--- src/rtl/gesture_pwm_sequencer_if.sv ---
// Hand-sensor / PWM status bundle between the sequencer and its host.
// Ports: hand, stop (host to sequencer); duty, pwm, r, g, busy, done (sequencer to host).
// master = host side, slave = sequencer side.
interface gesture_pwm_sequencer_if #(
   parameter int PWM_BITS = 8
);
   logic [1:0]          hand;
   logic                stop;
   logic [PWM_BITS-1:0] duty;
   logic                pwm;
   logic                r;
   logic                g;
   logic                busy;
   logic                done;

   modport master (
      output hand, stop,
      input  duty, pwm, r, g, busy, done
   );

   modport slave (
      input  hand, stop,
      output duty, pwm, r, g, busy, done
   );
endinterface

--- src/rtl/gesture_pwm_sequencer.sv ---
// Purpose: debounced hand gesture arms an LED PWM channel, then ramps up, holds, ramps down.
// Latency: FSM/duty step once per prescaler tick; stop acts on the next clk; pwm lags pwm_cnt by 1 clk.
// Backpressure: none; stop is the only flow control and aborts the sequence.
// Ports: clk, reset (async active-low), bus.hand/bus.stop in; bus.duty/pwm/r/g/busy/done out.
module gesture_pwm_sequencer #(
   parameter int CLK_HZ         = 100_000_000,
   parameter int TICK_HZ        = 100,
   parameter int PWM_BITS       = 8,
   parameter int RAMP_STEP      = 8,
   parameter int ARM_TICKS      = 50,
   parameter int HOLD_TICKS     = 300,
   parameter int DEBOUNCE_TICKS = 3
) (
   input logic                   clk,
   input logic                   reset,
   gesture_pwm_sequencer_if.slave bus
);

   localparam int PRESC_TC = CLK_HZ / TICK_HZ - 1;
   localparam int PRESC_W  = (PRESC_TC > 0) ? $clog2(PRESC_TC + 1) : 1;
   localparam int CNT_MAX  = (ARM_TICKS > HOLD_TICKS) ? ARM_TICKS : HOLD_TICKS;
   localparam int CNT_W    = $clog2(CNT_MAX + 1);
   localparam int DEB_W    = $clog2(DEBOUNCE_TICKS + 1);
   localparam int STEP_W   = PWM_BITS + 1;

   localparam logic [PWM_BITS-1:0] DUTY_MAX = '1;
   localparam logic [STEP_W-1:0]   STEP_EXT = STEP_W'(RAMP_STEP);

   localparam logic [2:0] IDLE      = 3'd0;
   localparam logic [2:0] PRESENT   = 3'd1;
   localparam logic [2:0] ARMED     = 3'd2;
   localparam logic [2:0] RAMP_UP   = 3'd3;
   localparam logic [2:0] HOLD      = 3'd4;
   localparam logic [2:0] RAMP_DOWN = 3'd5;

   logic [PRESC_W-1:0]  presc;
   logic                tick;
   logic [1:0]          hand_s1, hand_s2;
   logic [1:0]          hand_prev;
   logic [1:0]          hand_stable;
   logic [DEB_W-1:0]    deb_cnt;
   logic [2:0]          state;
   logic [CNT_W-1:0]    tick_cnt;
   logic [PWM_BITS-1:0] duty_q;
   logic [PWM_BITS-1:0] pwm_cnt;
   logic                pwm_q;
   logic                done_q;
   logic                stop_hit;
   logic [STEP_W-1:0]   duty_sum;
   logic [PWM_BITS-1:0] duty_up;
   logic [PWM_BITS-1:0] duty_dn;

   assign tick = (presc == PRESC_W'(PRESC_TC));

   always_ff @(posedge clk or negedge reset) begin
      if (!reset) begin
         presc <= '0;
      end else if (tick) begin
         presc <= '0;
      end else begin
         presc <= presc + 1'b1;
      end
   end

   // The sensor is asynchronous to clk, so it is synchronised before the debouncer sees it.
   always_ff @(posedge clk or negedge reset) begin
      if (!reset) begin
         hand_s1 <= 2'b00;
         hand_s2 <= 2'b00;
      end else begin
         hand_s1 <= bus.hand;
         hand_s2 <= hand_s1;
      end
   end

   // deb_cnt counts consecutive equal tick samples beyond the first; the value is
   // accepted on the sample that brings the count to DEBOUNCE_TICKS-1.
   always_ff @(posedge clk or negedge reset) begin
      if (!reset) begin
         hand_prev   <= 2'b00;
         hand_stable <= 2'b00;
         deb_cnt     <= '0;
      end else if (tick) begin
         hand_prev <= hand_s2;
         if (hand_s2 == hand_prev) begin
            if (deb_cnt != DEB_W'(DEBOUNCE_TICKS - 1)) begin
               deb_cnt <= deb_cnt + 1'b1;
            end
            if (deb_cnt >= DEB_W'(DEBOUNCE_TICKS - 2)) begin
               hand_stable <= hand_s2;
            end
         end else begin
            deb_cnt <= '0;
         end
      end
   end

   // Ramp arithmetic is one bit wider than duty so the up-step saturates instead of wrapping.
   always_comb begin
      duty_sum = {1'b0, duty_q} + STEP_EXT;
      duty_up  = (duty_sum > {1'b0, DUTY_MAX}) ? DUTY_MAX : duty_sum[PWM_BITS-1:0];
      duty_dn  = '0;
      if ({1'b0, duty_q} >= STEP_EXT) begin
         duty_dn = duty_q - STEP_EXT[PWM_BITS-1:0];
      end
   end

   // stop only matters where it changes something; elsewhere the tick path runs normally.
   assign stop_hit = bus.stop &&
                     ((state == PRESENT) || (state == ARMED) ||
                      (state == RAMP_UP) || (state == HOLD));

   always_ff @(posedge clk or negedge reset) begin
      if (!reset) begin
         state    <= IDLE;
         tick_cnt <= '0;
         duty_q   <= '0;
         done_q   <= 1'b0;
      end else begin
         done_q <= 1'b0;
         if (stop_hit) begin
            // Abort: an active ramp/hold winds down from the current duty; pre-ramp states drop out.
            if ((state == RAMP_UP) || (state == HOLD)) begin
               state <= RAMP_DOWN;
            end else begin
               state <= IDLE;
            end
         end else if (tick) begin
            case (state)
               IDLE: begin
                  duty_q <= '0;
                  if (hand_stable == 2'b11) begin
                     state <= PRESENT;
                  end
               end
               PRESENT: begin
                  if (hand_stable == 2'b00) begin
                     state    <= ARMED;
                     tick_cnt <= '0;
                  end
               end
               ARMED: begin
                  tick_cnt <= tick_cnt + 1'b1;
                  // Hand returning cancels the arm, even on the timeout tick.
                  if (hand_stable == 2'b11) begin
                     state <= IDLE;
                  end else if (tick_cnt == CNT_W'(ARM_TICKS - 1)) begin
                     state <= RAMP_UP;
                  end
               end
               RAMP_UP: begin
                  duty_q <= duty_up;
                  if (duty_up == DUTY_MAX) begin
                     state    <= HOLD;
                     tick_cnt <= '0;
                  end
               end
               HOLD: begin
                  tick_cnt <= tick_cnt + 1'b1;
                  if (tick_cnt == CNT_W'(HOLD_TICKS - 1)) begin
                     state <= RAMP_DOWN;
                  end
               end
               RAMP_DOWN: begin
                  duty_q <= duty_dn;
                  if (duty_dn == '0) begin
                     state  <= IDLE;
                     done_q <= 1'b1;
                  end
               end
               default: begin
                  state <= IDLE;
               end
            endcase
         end
      end
   end

   always_ff @(posedge clk or negedge reset) begin
      if (!reset) begin
         pwm_cnt <= '0;
         pwm_q   <= 1'b0;
      end else begin
         pwm_cnt <= pwm_cnt + 1'b1;
         pwm_q   <= (pwm_cnt < duty_q);
      end
   end

   assign bus.duty = duty_q;
   assign bus.pwm  = pwm_q;
   assign bus.done = done_q;
   assign bus.r    = (state == IDLE) || (state == ARMED) || (state == RAMP_DOWN);
   assign bus.g    = (state == RAMP_UP) || (state == HOLD) || (state == RAMP_DOWN);
   assign bus.busy = (state == RAMP_UP) || (state == HOLD) || (state == RAMP_DOWN);

endmodule

--- src/flat_wrapper.sv ---
// flat-port wrapper written by rule: the top's interface ports become plain ports
module gesture_pwm_sequencer_flat 
#(
   parameter int CLK_HZ         = 100_000_000,
   parameter int TICK_HZ        = 100,
   parameter int PWM_BITS       = 8,
   parameter int RAMP_STEP      = 8,
   parameter int ARM_TICKS      = 50,
   parameter int HOLD_TICKS     = 300,
   parameter int DEBOUNCE_TICKS = 3
)
  (clk, reset, bus_hand, bus_stop, bus_duty, bus_pwm, bus_r, bus_g, bus_busy, bus_done);
  gesture_pwm_sequencer_if #(.PWM_BITS(PWM_BITS)) bus_i ();
  input logic clk;
  input logic reset;
  input wire logic [$bits(bus_i.hand)-1:0] bus_hand;
  input wire logic [$bits(bus_i.stop)-1:0] bus_stop;
  output wire logic [$bits(bus_i.duty)-1:0] bus_duty;
  output wire logic [$bits(bus_i.pwm)-1:0] bus_pwm;
  output wire logic [$bits(bus_i.r)-1:0] bus_r;
  output wire logic [$bits(bus_i.g)-1:0] bus_g;
  output wire logic [$bits(bus_i.busy)-1:0] bus_busy;
  output wire logic [$bits(bus_i.done)-1:0] bus_done;
  assign bus_i.hand = bus_hand;
  assign bus_i.stop = bus_stop;
  assign bus_duty = bus_i.duty;
  assign bus_pwm = bus_i.pwm;
  assign bus_r = bus_i.r;
  assign bus_g = bus_i.g;
  assign bus_busy = bus_i.busy;
  assign bus_done = bus_i.done;
  gesture_pwm_sequencer #(.CLK_HZ(CLK_HZ), .TICK_HZ(TICK_HZ), .PWM_BITS(PWM_BITS), .RAMP_STEP(RAMP_STEP), .ARM_TICKS(ARM_TICKS), .HOLD_TICKS(HOLD_TICKS), .DEBOUNCE_TICKS(DEBOUNCE_TICKS)) u_core (.clk(clk), .reset(reset), .bus(bus_i));
endmodule
--- config.mk ---
export PLATFORM = asap7
export DESIGN_NAME = gesture_pwm_sequencer_flat
export DESIGN_NICKNAME = d
export VERILOG_FILES = /design/src/rtl/gesture_pwm_sequencer_if.sv /design/src/rtl/gesture_pwm_sequencer.sv /design/src/flat_wrapper.sv
export SDC_FILE = /design/constraint.sdc
export NUM_CORES = 1
export LEC_CHECK = 0
export BUFFER_PORTS_ARGS = -buffer_cell BUFx2_ASAP7_75t_R
export CORE_MARGIN = 1.5
export CORE_UTILIZATION = 66
export CORNER = TC
export DETAILED_ROUTE_END_ITERATION = 16
export GPL_ROUTABILITY_DRIVEN = 0
export HOLD_SLACK_MARGIN = 2.0
export PLACE_DENSITY_LB_ADDON = 0.05
export SKIP_CTS_REPAIR_TIMING = 1
export SLEW_MARGIN = 15
export SYNTH_ARGS = -nofsm -noshare
export SYNTH_HDL_FRONTEND = slang
export SYNTH_SLANG_ARGS = --single-unit
--- constraint.sdc ---
# times in ps, capacitances in fF
create_clock -name clk -period 650 [get_ports clk]
set_input_delay 130 -clock clk [delete_from_list [all_inputs] [get_ports clk]]
set_output_delay 130 -clock clk [all_outputs]
set_load 1 [all_outputs]
### Word level (Yosys, flattened, before mapping)

Index checks and enable logic that the tools add are counted.

| storage, ports and cells | value |
|---|---|
| flip-flop bits (word level) | 60 |
| logic and storage cells | 88 |
| output and inout port bits | 13 |
| input bits | 5 |

| operators by class | value |
|---|---|
| bitwise operators | 1 |
| reductions and logical operators | 20 |
| add/sub/neg operators | 6 |
| muxes and demuxes | 24 |
| $lt $le $gt $ge | 4 |
| eq/ne operators | 21 |

Operators by type and width:

| operator | number |
|---|---|
| 3-bit two-way mux | 10 |
| 9-bit one-hot mux with 3 select lines | 1 |
| 8-bit one-hot mux with 3 select lines | 1 |
| 20-bit by 1-bit adder with 20-bit output (second input constant) | 1 |
| 20-bit equality test (second input constant) | 1 |
| 20-bit two-way mux | 1 |
| 9-bit two-way mux | 2 |
| 3-bit one-hot mux with 6 select lines | 1 |
| 8-bit two-way mux | 2 |
| 8-bit by 4-bit adder with 9-bit output (second input constant) | 1 |
| 9-bit by 1-bit adder with 9-bit output (second input constant) | 1 |
| 9-bit by 6-bit equality test with 1-bit output (second input constant) | 1 |
| 9-bit equality test (second input constant) | 1 |
| 9-bit by 8-bit > comparator with 1-bit output (second input constant) | 1 |
| 3-bit by 1-bit != test with 1-bit output (second input constant) | 3 |
| 8-bit by 1-bit adder with 8-bit output (second input constant) | 1 |
| 8-bit equality test (second input constant) | 1 |
| 8-bit by 4-bit greater-or-equal comparator with 1-bit output (second input constant) | 1 |
| 8-bit zero test | 1 |
| 8-bit less-than comparator | 1 |
| 2-bit != test (second input constant) | 4 |
| 8-bit by 4-bit subtractor with 8-bit output (second input constant) | 1 |
| 1-bit logical OR | 7 |
| 7-bit AND reduction | 1 |
| 21 further kinds | 30 |

### Depth between registers and ports, before layout

Gate-level depths: netlist of run 1.

| logic depth | value |
|---|---|
| depth after elaboration | 8 |
| gate-level depth with buffers | 7 |
| gate-level depth less buffers | 6 |

### Worst setup path before layout of run 1

OpenSTA, ideal clock, no wires.

| timing path | value |
|---|---|
| path type | reg-to-reg |
| start point | reg u_core.presc[0] |
| end point | reg u_core.presc[18] |
| data arrival time | 334.1 ps |
| library setup time | 18.8 ps |
| buffers on the path | 1 |
| stages on the path, launching flop included | 8 |
| period minus slack after synthesis | 352.9 ps |
| setup slack | 297.1 ps |
| cell sequence | DFFASRHQNx1 -> OR5x1 -> OR4x1 -> BUFx3 -> OR3x1 -> OR3x1 -> XOR2x2 -> AND2x4 |

| between the ends | value |
|---|---|
| longest elaborated chain between the ends | 2 |

RTL lines:

| item | RTL line | RTL |
|---|---|---|
| start, declared | gesture_pwm_sequencer.sv:36 | `logic [PRESC_W-1:0] presc;` |
| start signal, assigned | gesture_pwm_sequencer.sv:61 | `presc <= presc + 1'b1;` |
| 20-bit by 1-bit adder with 20-bit output or 20-bit equality test (tied branches) | gesture_pwm_sequencer.sv:61, gesture_pwm_sequencer.sv:53 |  |
| 20-bit two-way mux * | gesture_pwm_sequencer.sv:58 | `end else if (tick) begin` |

Every way passes the cells marked *; elsewhere a longest branch is shown, timed or not.
A chain may end at the register's enable or synchronous reset.

### Worst setup path in the final report of run 1

| timing path | value |
|---|---|
| start point | reg u_core.state[0] |
| end point | out bus_g |

| between the ends | value |
|---|---|
| longest elaborated chain between the ends | 3 |

RTL lines:

| item | RTL line | RTL |
|---|---|---|
| start, declared | gesture_pwm_sequencer.sv:42 | `logic [2:0] state;` |
| start signal, assigned | gesture_pwm_sequencer.sv:115 | `state <= IDLE;` |
| start signal, assigned | gesture_pwm_sequencer.sv:124 | `state <= RAMP_DOWN;` |
| start signal, assigned | gesture_pwm_sequencer.sv:126 | `state <= IDLE;` |
| 3-bit by 2-bit equality test with 1-bit output or 3-bit equality test (tied branches) | gesture_pwm_sequencer.sv:193 | `assign bus.g = (state == RAMP_UP) \|\| (state == HOLD) \|\| (state == RAMP_DOWN);` |
| 1-bit logical OR | gesture_pwm_sequencer.sv:193 |  |
| 1-bit logical OR * | gesture_pwm_sequencer.sv:193 |  |
| end, declared | flat_wrapper.sv:21 | `output wire logic [$bits(bus_i.g)-1:0] bus_g;` |

Marks and branches as above.

==> flow_summary.json, run 1 <==
{
  "clock_skew_ps": 5.97,
  "seqPwrFrac": 0.503,
  "yosys.area.top_type": "DFFASRHQNx1",
  "dieArea_um2": 137,
  "synth_most_common_cell": "DFFASRHQNx1",
  "die_h_um": 11.7,
  "timing.hold.ws_ps": 46.2,
  "finalWorstPathRequiredPeriod_ps": 440,
  "whs_path_depth": 1,
  "grt_pass1_wl_mm": 1.43,
  "start_kind": "flip-flop",
  "cts_tree": "built",
  "critPathMaxFanout": 10,
  "first_global_vias": 3098,
  "regArea_um2": 22.7,
  "drt_pre_antenna_iters": 4,
  "drc_errors": 0,
  "crit_path_end_kind": "primary output",
  "ir_drop_uv": 1070,
  "fmaxAchievable_mhz": 2280,
  "cp.required_ps": 520,
  "chipWidth_um": 11.7,
  "max_slew_margin": 0.660,
  "p_per_area_nw_per_um2": 2620,
  "yosysSeqAreaShare": 0.456,
  "finalSetupViolCount": 0,
  "multi_input_comb_area_um2": 24.4,
  "crit_type": "flip-flop to primary output",
  "synth-seq-cells": 60,
  "combPwrFrac": 0.053,
  "clockBufferDepth": 2,
  "leakagePower_nw": 45.8,
  "num_vias": 3535,
  "switching_share": 0.353,
  "slew_violations": 0,
  "n_antenna_cell": 0,
  "post-route-period-util": 0.676,
  "synth_top_area_frac": 0.456,
  "clock-sinks": 60,
  "async_flop_share": 1.00,
  "dpl.hpwl_um": 644,
  "syn-mean-instance-area_um2": 0.143,
  "nNetsFinal": 429,
  "grt_max_degree": 61,
  "wl_um": 877,
  "cp.arrival_ps": 310,
  "ioPinCount": 18,
  "power_switching_mw": 0.0521,
  "cts-root-buf": "BUFx2",
  "clkPwrFrac": 0.444,
  "status": "complete, no violations",
  "hp-class": "flip-flop to flip-flop",
  "rsz0062_at_grt": "no",
  "reg2reg_depth": 6,
  "synthTopCellsByArea": "DFFASRHQNx1 46%, AO21x1 6.1%, AND2x2 4.0%, XOR2x2 3.5%, NAND2x1 3.5%",
  "cts.clk_slew.worst_paths_ps": 37,
  "core_um2": 72.3,
  "synthToLayoutAreaGrowth_pct": 13.0,
  "p_int_mw": 0.0953,
  "overflow": 0,
  "cts_inserted_buffers": 9,
  "layout-drive-gt1-share": 0.245,
  "drt_iter0_drc": 198,
  "ys_types": 31,
  "post_drt_wl_per_cell_um": 1.79,
  "placementRows": 31,
  "netlist_area_um2": 49.9,
  "portBuffers": 17,
  "initial_core_util": 0.690,
  "drv_cap": 0,
  "ant_nets": 0,
  "ys_top_cells_by_count": "60 x DFFASRHQNx1, 39 x INVx1, 35 x AO21x1, 23 x AND2x2",
  "tns_ps": 0,
  "fill_cells": 353,
  "worstMarginPinSlew_ps": 109,
  "cts_max_level": 3,
  "synth-main-ff-cell": "DFFASRHQNx1",
  "synth_cells": 348,
  "groute.usage.overall": 0.0786,
  "viasPerCell": 7.20,
  "yosysWarnings": 1,
  "clk_latency_ps": 63,
  "hold_viol_final": 0
}
## layout by cell type (no fill, tap or decap), types with 8 or more instances in the layout
cell / Yosys / final
NAND2x1: 20 / 20
OR4x1: 9 / 9
INVx1: 39 / 39
AOI21x1: 8 / 8
TIEHIx1: 1 / 60
OA21x2: 10 / 10
AND3x1: 19 / 19
DFFASRHQNx1: 60 / 60
XNOR2x2: 10 / 10
OAI21x1: 11 / 11
XOR2x2: 11 / 11
AO21x1: 35 / 35
AND2x2: 23 / 23
OR3x1: 20 / 20
AND4x1: 11 / 11
BUFx2: 12 / 26
NOR2x1: 10 / 10
## path summary, 6_finish.rpt
path	slack (ps)	start	end
min in group asynchronous	68	reset	u_core.presc[10]
setup reg to reg	274	u_core.presc[0]	u_core.presc[18]
hold / removal	46	u_core.hand_s1[1]	u_core.hand_s2[1]
hold reg to reg	46	u_core.hand_s1[1]	u_core.hand_s2[1]
setup / recovery	210	u_core.state[0]	bus_g
max in group asynchronous	474	reset	u_core.pwm_cnt[7]
## state kept, by name, summed over array words and instances (netlist names)
signal	cells
u_core.state	3
u_core.hand_stable	2
u_core.pwm_cnt	8
u_core.deb_cnt	2
u_core.bus.pwm	1
u_core.tick_cnt	9
u_core.bus.done	1
u_core.presc	20
u_core.hand_s2	2
u_core.bus.duty	8
u_core.hand_s1	2
u_core.hand_prev	2
## final cells by class
class / count / share of cell area
multi-input combinational: 235 / 0.433
clock inverter: 7 / 0.0111
sequential: 60 / 0.404
tap: 62 / 0.0321
inverter: 39 / 0.0303
tie: 60 / 0.0466
clock buffer: 9 / 0.0116
timing repair buffer: 19 / 0.0318
## routing by layer
| layer | wire, um | vias up | GRT usage |
|---|---|---|---|
| M6 | 0 | 0 | 0 |
| M4 | 90 | 24 | 0.0169 |
| M7 | 0 | - | 0 |
| M2 | 314 | 1949 | 0.184 |
| M1 | - | 1301 | - |
| M5 | 22 | 0 | 0.0223 |
| M3 | 450 | 261 | 0.160 |
## cells by family (layout without fill, tap and decap cells)
group,count (synthesis),count (layout),synth area share
simple gates,131,131,0.244
buf+inv,52,74,0.0535
fa+ha+maj,2,2,0.00526
compound gates,81,81,0.173
flops,60,60,0.456
other cells,1,60,0.000877
xor+xnor,21,21,0.0675
## power groups by stage
stage / clock network [mW] / logic [mW] / registers [mW]
2_1_floorplan: 0 / 0.00380 / 0.0769
3_3_place_gp: 0 / 0.00645 / 0.0770
3_5_place_dp: 0 / 0.00647 / 0.0770
4_1_cts: 0.0657 / 0.00648 / 0.0743
5_1_grt: 0.0698 / 0.00834 / 0.0742
6_report: 0.0655 / 0.00775 / 0.0742
## worst max-delay path: stages, from the launching register on
cell         delay, ps
DFFASRHQNx1         97
INVx1               44
AND3x1              53
AO21x1              28
BUFx2               21
## through the flow
stage	setup slack (ps)	utilization	cells	power [mW]	area [um2]
2_1_floorplan	297	-	407	0.0807	52.4
3_3_place_gp	288	0.754	473	0.0834	54.5
3_5_place_dp	281	0.754	473	0.0835	54.5
4_1_cts	213	0.772	489	0.146	55.8
5_1_grt	200	0.779	491	0.152	56.4
6_report	210	0.779	491	0.147	56.4
Power figures use the tool's default switching activity.
==> inputs of run 2 (changes only) <==
CORE_UTILIZATION = 61   (was 66)
clock period = 415 ps   (was 650 ps; I/O delays follow)
==> flow_summary.json, run 2 (synthesis gave the netlist of run 1 again) <==
{
  "ant_nets": 0,
  "rsz0062_at_grt": "no",
  "core_um2": 80.4,
  "max_slew_margin": 0.721,
  "hold_viol_final": 0,
  "chipWidth_um": 12.0,
  "place_ws_ps": 45.5,
  "layout-drive-gt1-share": 0.248,
  "portBuffers": 17,
  "finalSetupViolCount": 0,
  "power_switching_mw": 0.0816,
  "seqPwrFrac": 0.484,
  "groute.usage.overall": 0.0709,
  "tns_ps": 0,
  "finalWorstPathRequiredPeriod_ps": 380,
  "drv_cap": 0,
  "initial_core_util": 0.621,
  "drt_pre_antenna_iters": 4,
  "overflow": 0,
  "start_kind": "flip-flop",
  "crit_type": "flip-flop to flip-flop",
  "viasPerCell": 6.87,
  "largest_reg_flops": 20,
  "slew_violations": 0,
  "top_register": "u_core.presc",
  "clock-sinks": 60,
  "clockBufferDepth": 2,
  "post_drt_wl_per_cell_um": 1.66,
  "nNetsFinal": 431,
  "switching_share": 0.340,
  "ir_drop_uv": 1410,
  "clk_latency_ps": 64,
  "num_vias": 3415,
  "p_int_mw": 0.159,
  "power.total_mw": 0.240,
  "grt_pass1_wl_mm": 1.40,
  "fmaxAchievable_mhz": 2630,
  "placementRows": 33,
  "cp.arrival_ps": 426,
  "cp.required_ps": 461,
  "combPwrFrac": 0.050,
  "dpl.hpwl_um": 602,
  "post-route-period-util": 0.916,
  "grt_max_degree": 61,
  "crit_path_end_kind": "flip-flop",
  "clkPwrFrac": 0.466,
  "ioPinCount": 18,
  "drt_iter0_drc": 94,
  "cts_max_level": 3,
  "drc_errors": 0,
  "cts_tree": "built",
  "cts.clk_slew.worst_paths_ps": 35,
  "first_global_vias": 3098,
  "hp-class": "primary input to flip-flop",
  "leakagePower_nw": 46.4,
  "worstMarginPinSlew_ps": 89.3,
  "layout.cells.non_filler": 497,
  "p_per_area_nw_per_um2": 4210,
  "fin_ws_ps": 35.0,
  "status": "complete, no violations",
  "synthToLayoutAreaGrowth_pct": 14.4,
  "wl_um": 824,
  "n_antenna_cell": 0,
  "dieArea_um2": 145,
  "critPathMaxFanout": 7,
  "layout_common_cells": "60 x DFFASRHQNx1, 60 x TIEHIx1, 39 x INVx1",
  "timing.hold.ws_ps": 14.5,
  "clock_skew_ps": 6.79,
  "reg_top3": "u_core.presc x20, u_core.tick_cnt x9",
  "cts_inserted_buffers": 9,
  "cts-root-buf": "BUFx2",
  "die_h_um": 12.0,
  "dp_cells": 479
}
[run 2: cell count changes in the layout (fill, tap and decap cells not counted)]
cell and change:
BUFx10 +1, INVx6 -1, BUFx3 +2, CKINVDCx5p33 +1
INVx3 -1, BUFx12f +1, BUFx12 -1
[run 2: per-layer routing]
| metal | part of all wire | wire, um | vias to the layer above | global-route usage |
|---|---|---|---|---|
| M1 | - | - | 1305 | - |
| M2 | 0.38 | 314 | 1896 | 0.167 |
| M3 | 0.51 | 424 | 191 | 0.141 |
| M4 | 0.080 | 66 | 23 | 0.0162 |
| M5 | 0.022 | 18 | 0 | 0.0212 |
| M6 | 0 | 0 | 0 | 0 |
| M7 | 0 | 0 | - | 0 |
[run 2: per-stage QoR]
| stage | utilization | area (um2) |
|---|---|---|
| 2_1_floorplan | - | 52.4 |
| 5_1_grt | 0.710 | 57.0 |
| 6_report | 0.710 | 57.0 |
| 3_3_place_gp | 0.682 | 54.8 |
| 3_5_place_dp | 0.682 | 54.8 |
| 4_1_cts | 0.702 | 56.4 |
[run 2: final timing paths]
kind | from | depth (start not counted) | end | slack (ps)
worst min register to register | u_core.hand_s1[0] | 1 | u_core.hand_s2[0] | 45
worst max register to register | u_core.presc[0] | 6 | u_core.presc[18] | 35
min in group asynchronous | reset | 1 | u_core.pwm_cnt[7] | 19
worst max-delay path | u_core.presc[0] | 6 | u_core.presc[18] | 35
worst min-delay path | bus_hand[1] | 1 | u_core.hand_s1[1] | 15
max in group asynchronous | reset | 3 | u_core.tick_cnt[5] | 296
[run 2: final cells by class]
type | count | area, um2
multi-input combinational | 235 | 24.4
inverter | 39 | 1.71
sequential | 60 | 22.7
tap | 66 | 1.92
timing repair buffer | 21 | 2.00
fill | 409 | 23.3
clock inverter | 6 | 0.758
clock buffer | 10 | 0.860
tie | 60 | 2.62
[run 2: power groups by stage]
stage	Sequential [mW]	Combinational (mW)	Clock (mW)
final	0.116	0.0121	0.112
after CTS	0.116	0.0102	0.113
after floorplan	0.120	0.00594	0
after global placement	0.121	0.0101	0
after detailed placement	0.121	0.0102	0
after global routing	0.116	0.0130	0.119
[run 2: worst max-delay path, stage by stage (launching register included)]
cell and delay [ps]:
DFFASRHQNx1 82, OR5x1 67, OR4x1 65, OR3x1 46, OR3x1 44, XOR2x2 40
AND2x4 18
==> inputs of run 3 (changes only) <==
CORE_UTILIZATION = 60   (was 61)
SKIP_LAST_GASP = 1   (was default)
==> flow_summary.json, run 3 (synthesis gave the netlist of run 1 again) <==
{
  "finalSetupViolCount": 0,
  "drt_pre_antenna_iters": 4,
  "slew_violations": 0,
  "layout-drive-gt1-share": 0.250,
  "holdPathEnd": "u_core.hand_s1[0]",
  "placementRows": 33,
  "critPathMaxFanout": 7,
  "ant_nets": 0,
  "cp.arrival_ps": 290,
  "hp-class": "primary input to flip-flop",
  "max_slew_margin": 0.715,
  "dieArea_um2": 147,
  "worstMarginPinSlew_ps": 91.2,
  "r2r_start": "u_core.presc[0]",
  "status": "complete, no violations",
  "grt_pass1_wl_mm": 1.43,
  "overflow": 0,
  "n_antenna_cell": 0,
  "largest_reg_flops": 20,
  "first_global_vias": 3108,
  "wl_m2_um": 310,
  "cts-root-buf": "BUFx2",
  "wl_um": 835,
  "layout_common_cells": "60 x DFFASRHQNx1, 60 x TIEHIx1, 39 x INVx1",
  "clock-sinks": 60,
  "ioPinCount": 18,
  "initial_core_util": 0.617,
  "drv_cap": 0,
  "finish.utilization": 0.705,
  "clockBufferDepth": 2,
  "start_kind": "flip-flop",
  "top_register": "u_core.presc",
  "leakagePower_nw": 46.8,
  "groute.usage.overall": 0.0722,
  "r2r_slack_ps": 60,
  "ir_drop_uv": 1440,
  "rr_endpoint": "u_core.tick_cnt[1]",
  "m4_length_um": 75,
  "highest_layer": "M5",
  "rsz0062_at_grt": "no",
  "cts_max_level": 3,
  "multi_input_comb_area_um2": 24.4,
  "m3_length_um": 427,
  "die_h_um": 12.1,
  "crit_path_end_kind": "primary output",
  "portBuffers": 17,
  "num_vias": 3471,
  "cts_inserted_buffers": 9,
  "viasPerCell": 6.97,
  "chipWidth_um": 12.1,
  "reg2reg_depth": 6,
  "tns_ps": 0,
  "post-route-period-util": 0.899,
  "p_per_area_nw_per_um2": 4390,
  "grt_max_degree": 61,
  "drc_errors": 0,
  "drt_iter0_drc": 116,
  "clk_latency_ps": 64,
  "synthToLayoutAreaGrowth_pct": 14.4,
  "crit_type": "flip-flop to primary output",
  "fmaxAchievable_mhz": 2680,
  "nNetsFinal": 432,
  "post_drt_wl_per_cell_um": 1.68,
  "clock_skew_ps": 7.58,
  "regArea_um2": 22.7,
  "whs_path_depth": 1,
  "hold_viol_final": 0,
  "worstHoldStart": "bus_hand[0]",
  "cts.clk_slew.worst_paths_ps": 34,
  "dpl.hpwl_um": 608,
  "cp.required_ps": 332,
  "cts_tree": "built",
  "reg_top3": "u_core.presc x20, u_core.tick_cnt x9",
  "fill_cells": 426,
  "finalWorstPathRequiredPeriod_ps": 373,
  "core_um2": 80.8
}
[run 3: changes by cell type in the layout (fill, tap and decap cells not counted)]
cell          previous run  this run
BUFx16f                  1         0
CKINVDCx5p33             1         0
BUFx12f                  1         2
BUFx8                    0         1
BUFx3                    2         3
INVx6                    0         1
INVx5                    2         0
BUFx10                   1         2
[run 3: per-layer routing]
| metal | track usage | up-vias |
|---|---|---|
| M1 | - | 1307 |
| M2 | 0.171 | 1929 |
| M3 | 0.141 | 213 |
| M4 | 0.0167 | 22 |
| M5 | 0.0233 | 0 |
| M6 | 0 | 0 |
| M7 | 0 | - |
[run 3: stage by stage]
stage / total power [mW] / hold slack, ps / cells / worst slack [ps] / instance area, um2
detailed placement: 0.131 / 47.6 / 480 / 67.6 / 54.9
finish: 0.250 / 14.1 / 498 / 42.1 / 57.0
global route: 0.259 / 5.36 / 498 / 29.6 / 57.0
global placement: 0.131 / 47.1 / 480 / 73.9 / 54.9
CTS: 0.250 / 11.9 / 496 / 42.0 / 56.5
floorplan: 0.126 / 46.6 / 407 / 62.1 / 52.4
[run 3: area by class of cell]
class	count	area share
clock buffer	12	0.0217
clock inverter	4	0.00614
inverter	39	0.0299
multi-input combinational	235	0.428
sequential	60	0.399
tap	66	0.0338
tie	60	0.0460
timing repair buffer	22	0.0355
[run 3: worst max-delay path, stage by stage (launching register included)]
cell and delay, ps:
DFFASRHQNx1 86, INVx1 38, AND3x1 54, AO21x1 27
BUFx2 20
[run 3: how the worst max path moves through the flow]
stage | slack, ps | end | startpoint
finish | 42 | bus_g | u_core.state[1]
global route | 30 | bus_g | u_core.state[1]
CTS | 42 | bus_g | u_core.state[1]
detailed placement | 68 | u_core.bus.duty[7] | u_core.presc[0]
global placement | 74 | u_core.bus.duty[7] | u_core.presc[0]
floorplan | 62 | u_core.presc[18] | u_core.presc[0]
[run 3: power breakdown]
part | internal (mW) | total (mW) | switching [mW]
clock network | 0.0545 | 0.122 | 0.0676
logic | 0.00320 | 0.0119 | 0.00870
registers | 0.115 | 0.116 | 0.000893
total | 0.173 | 0.250 | 0.0772
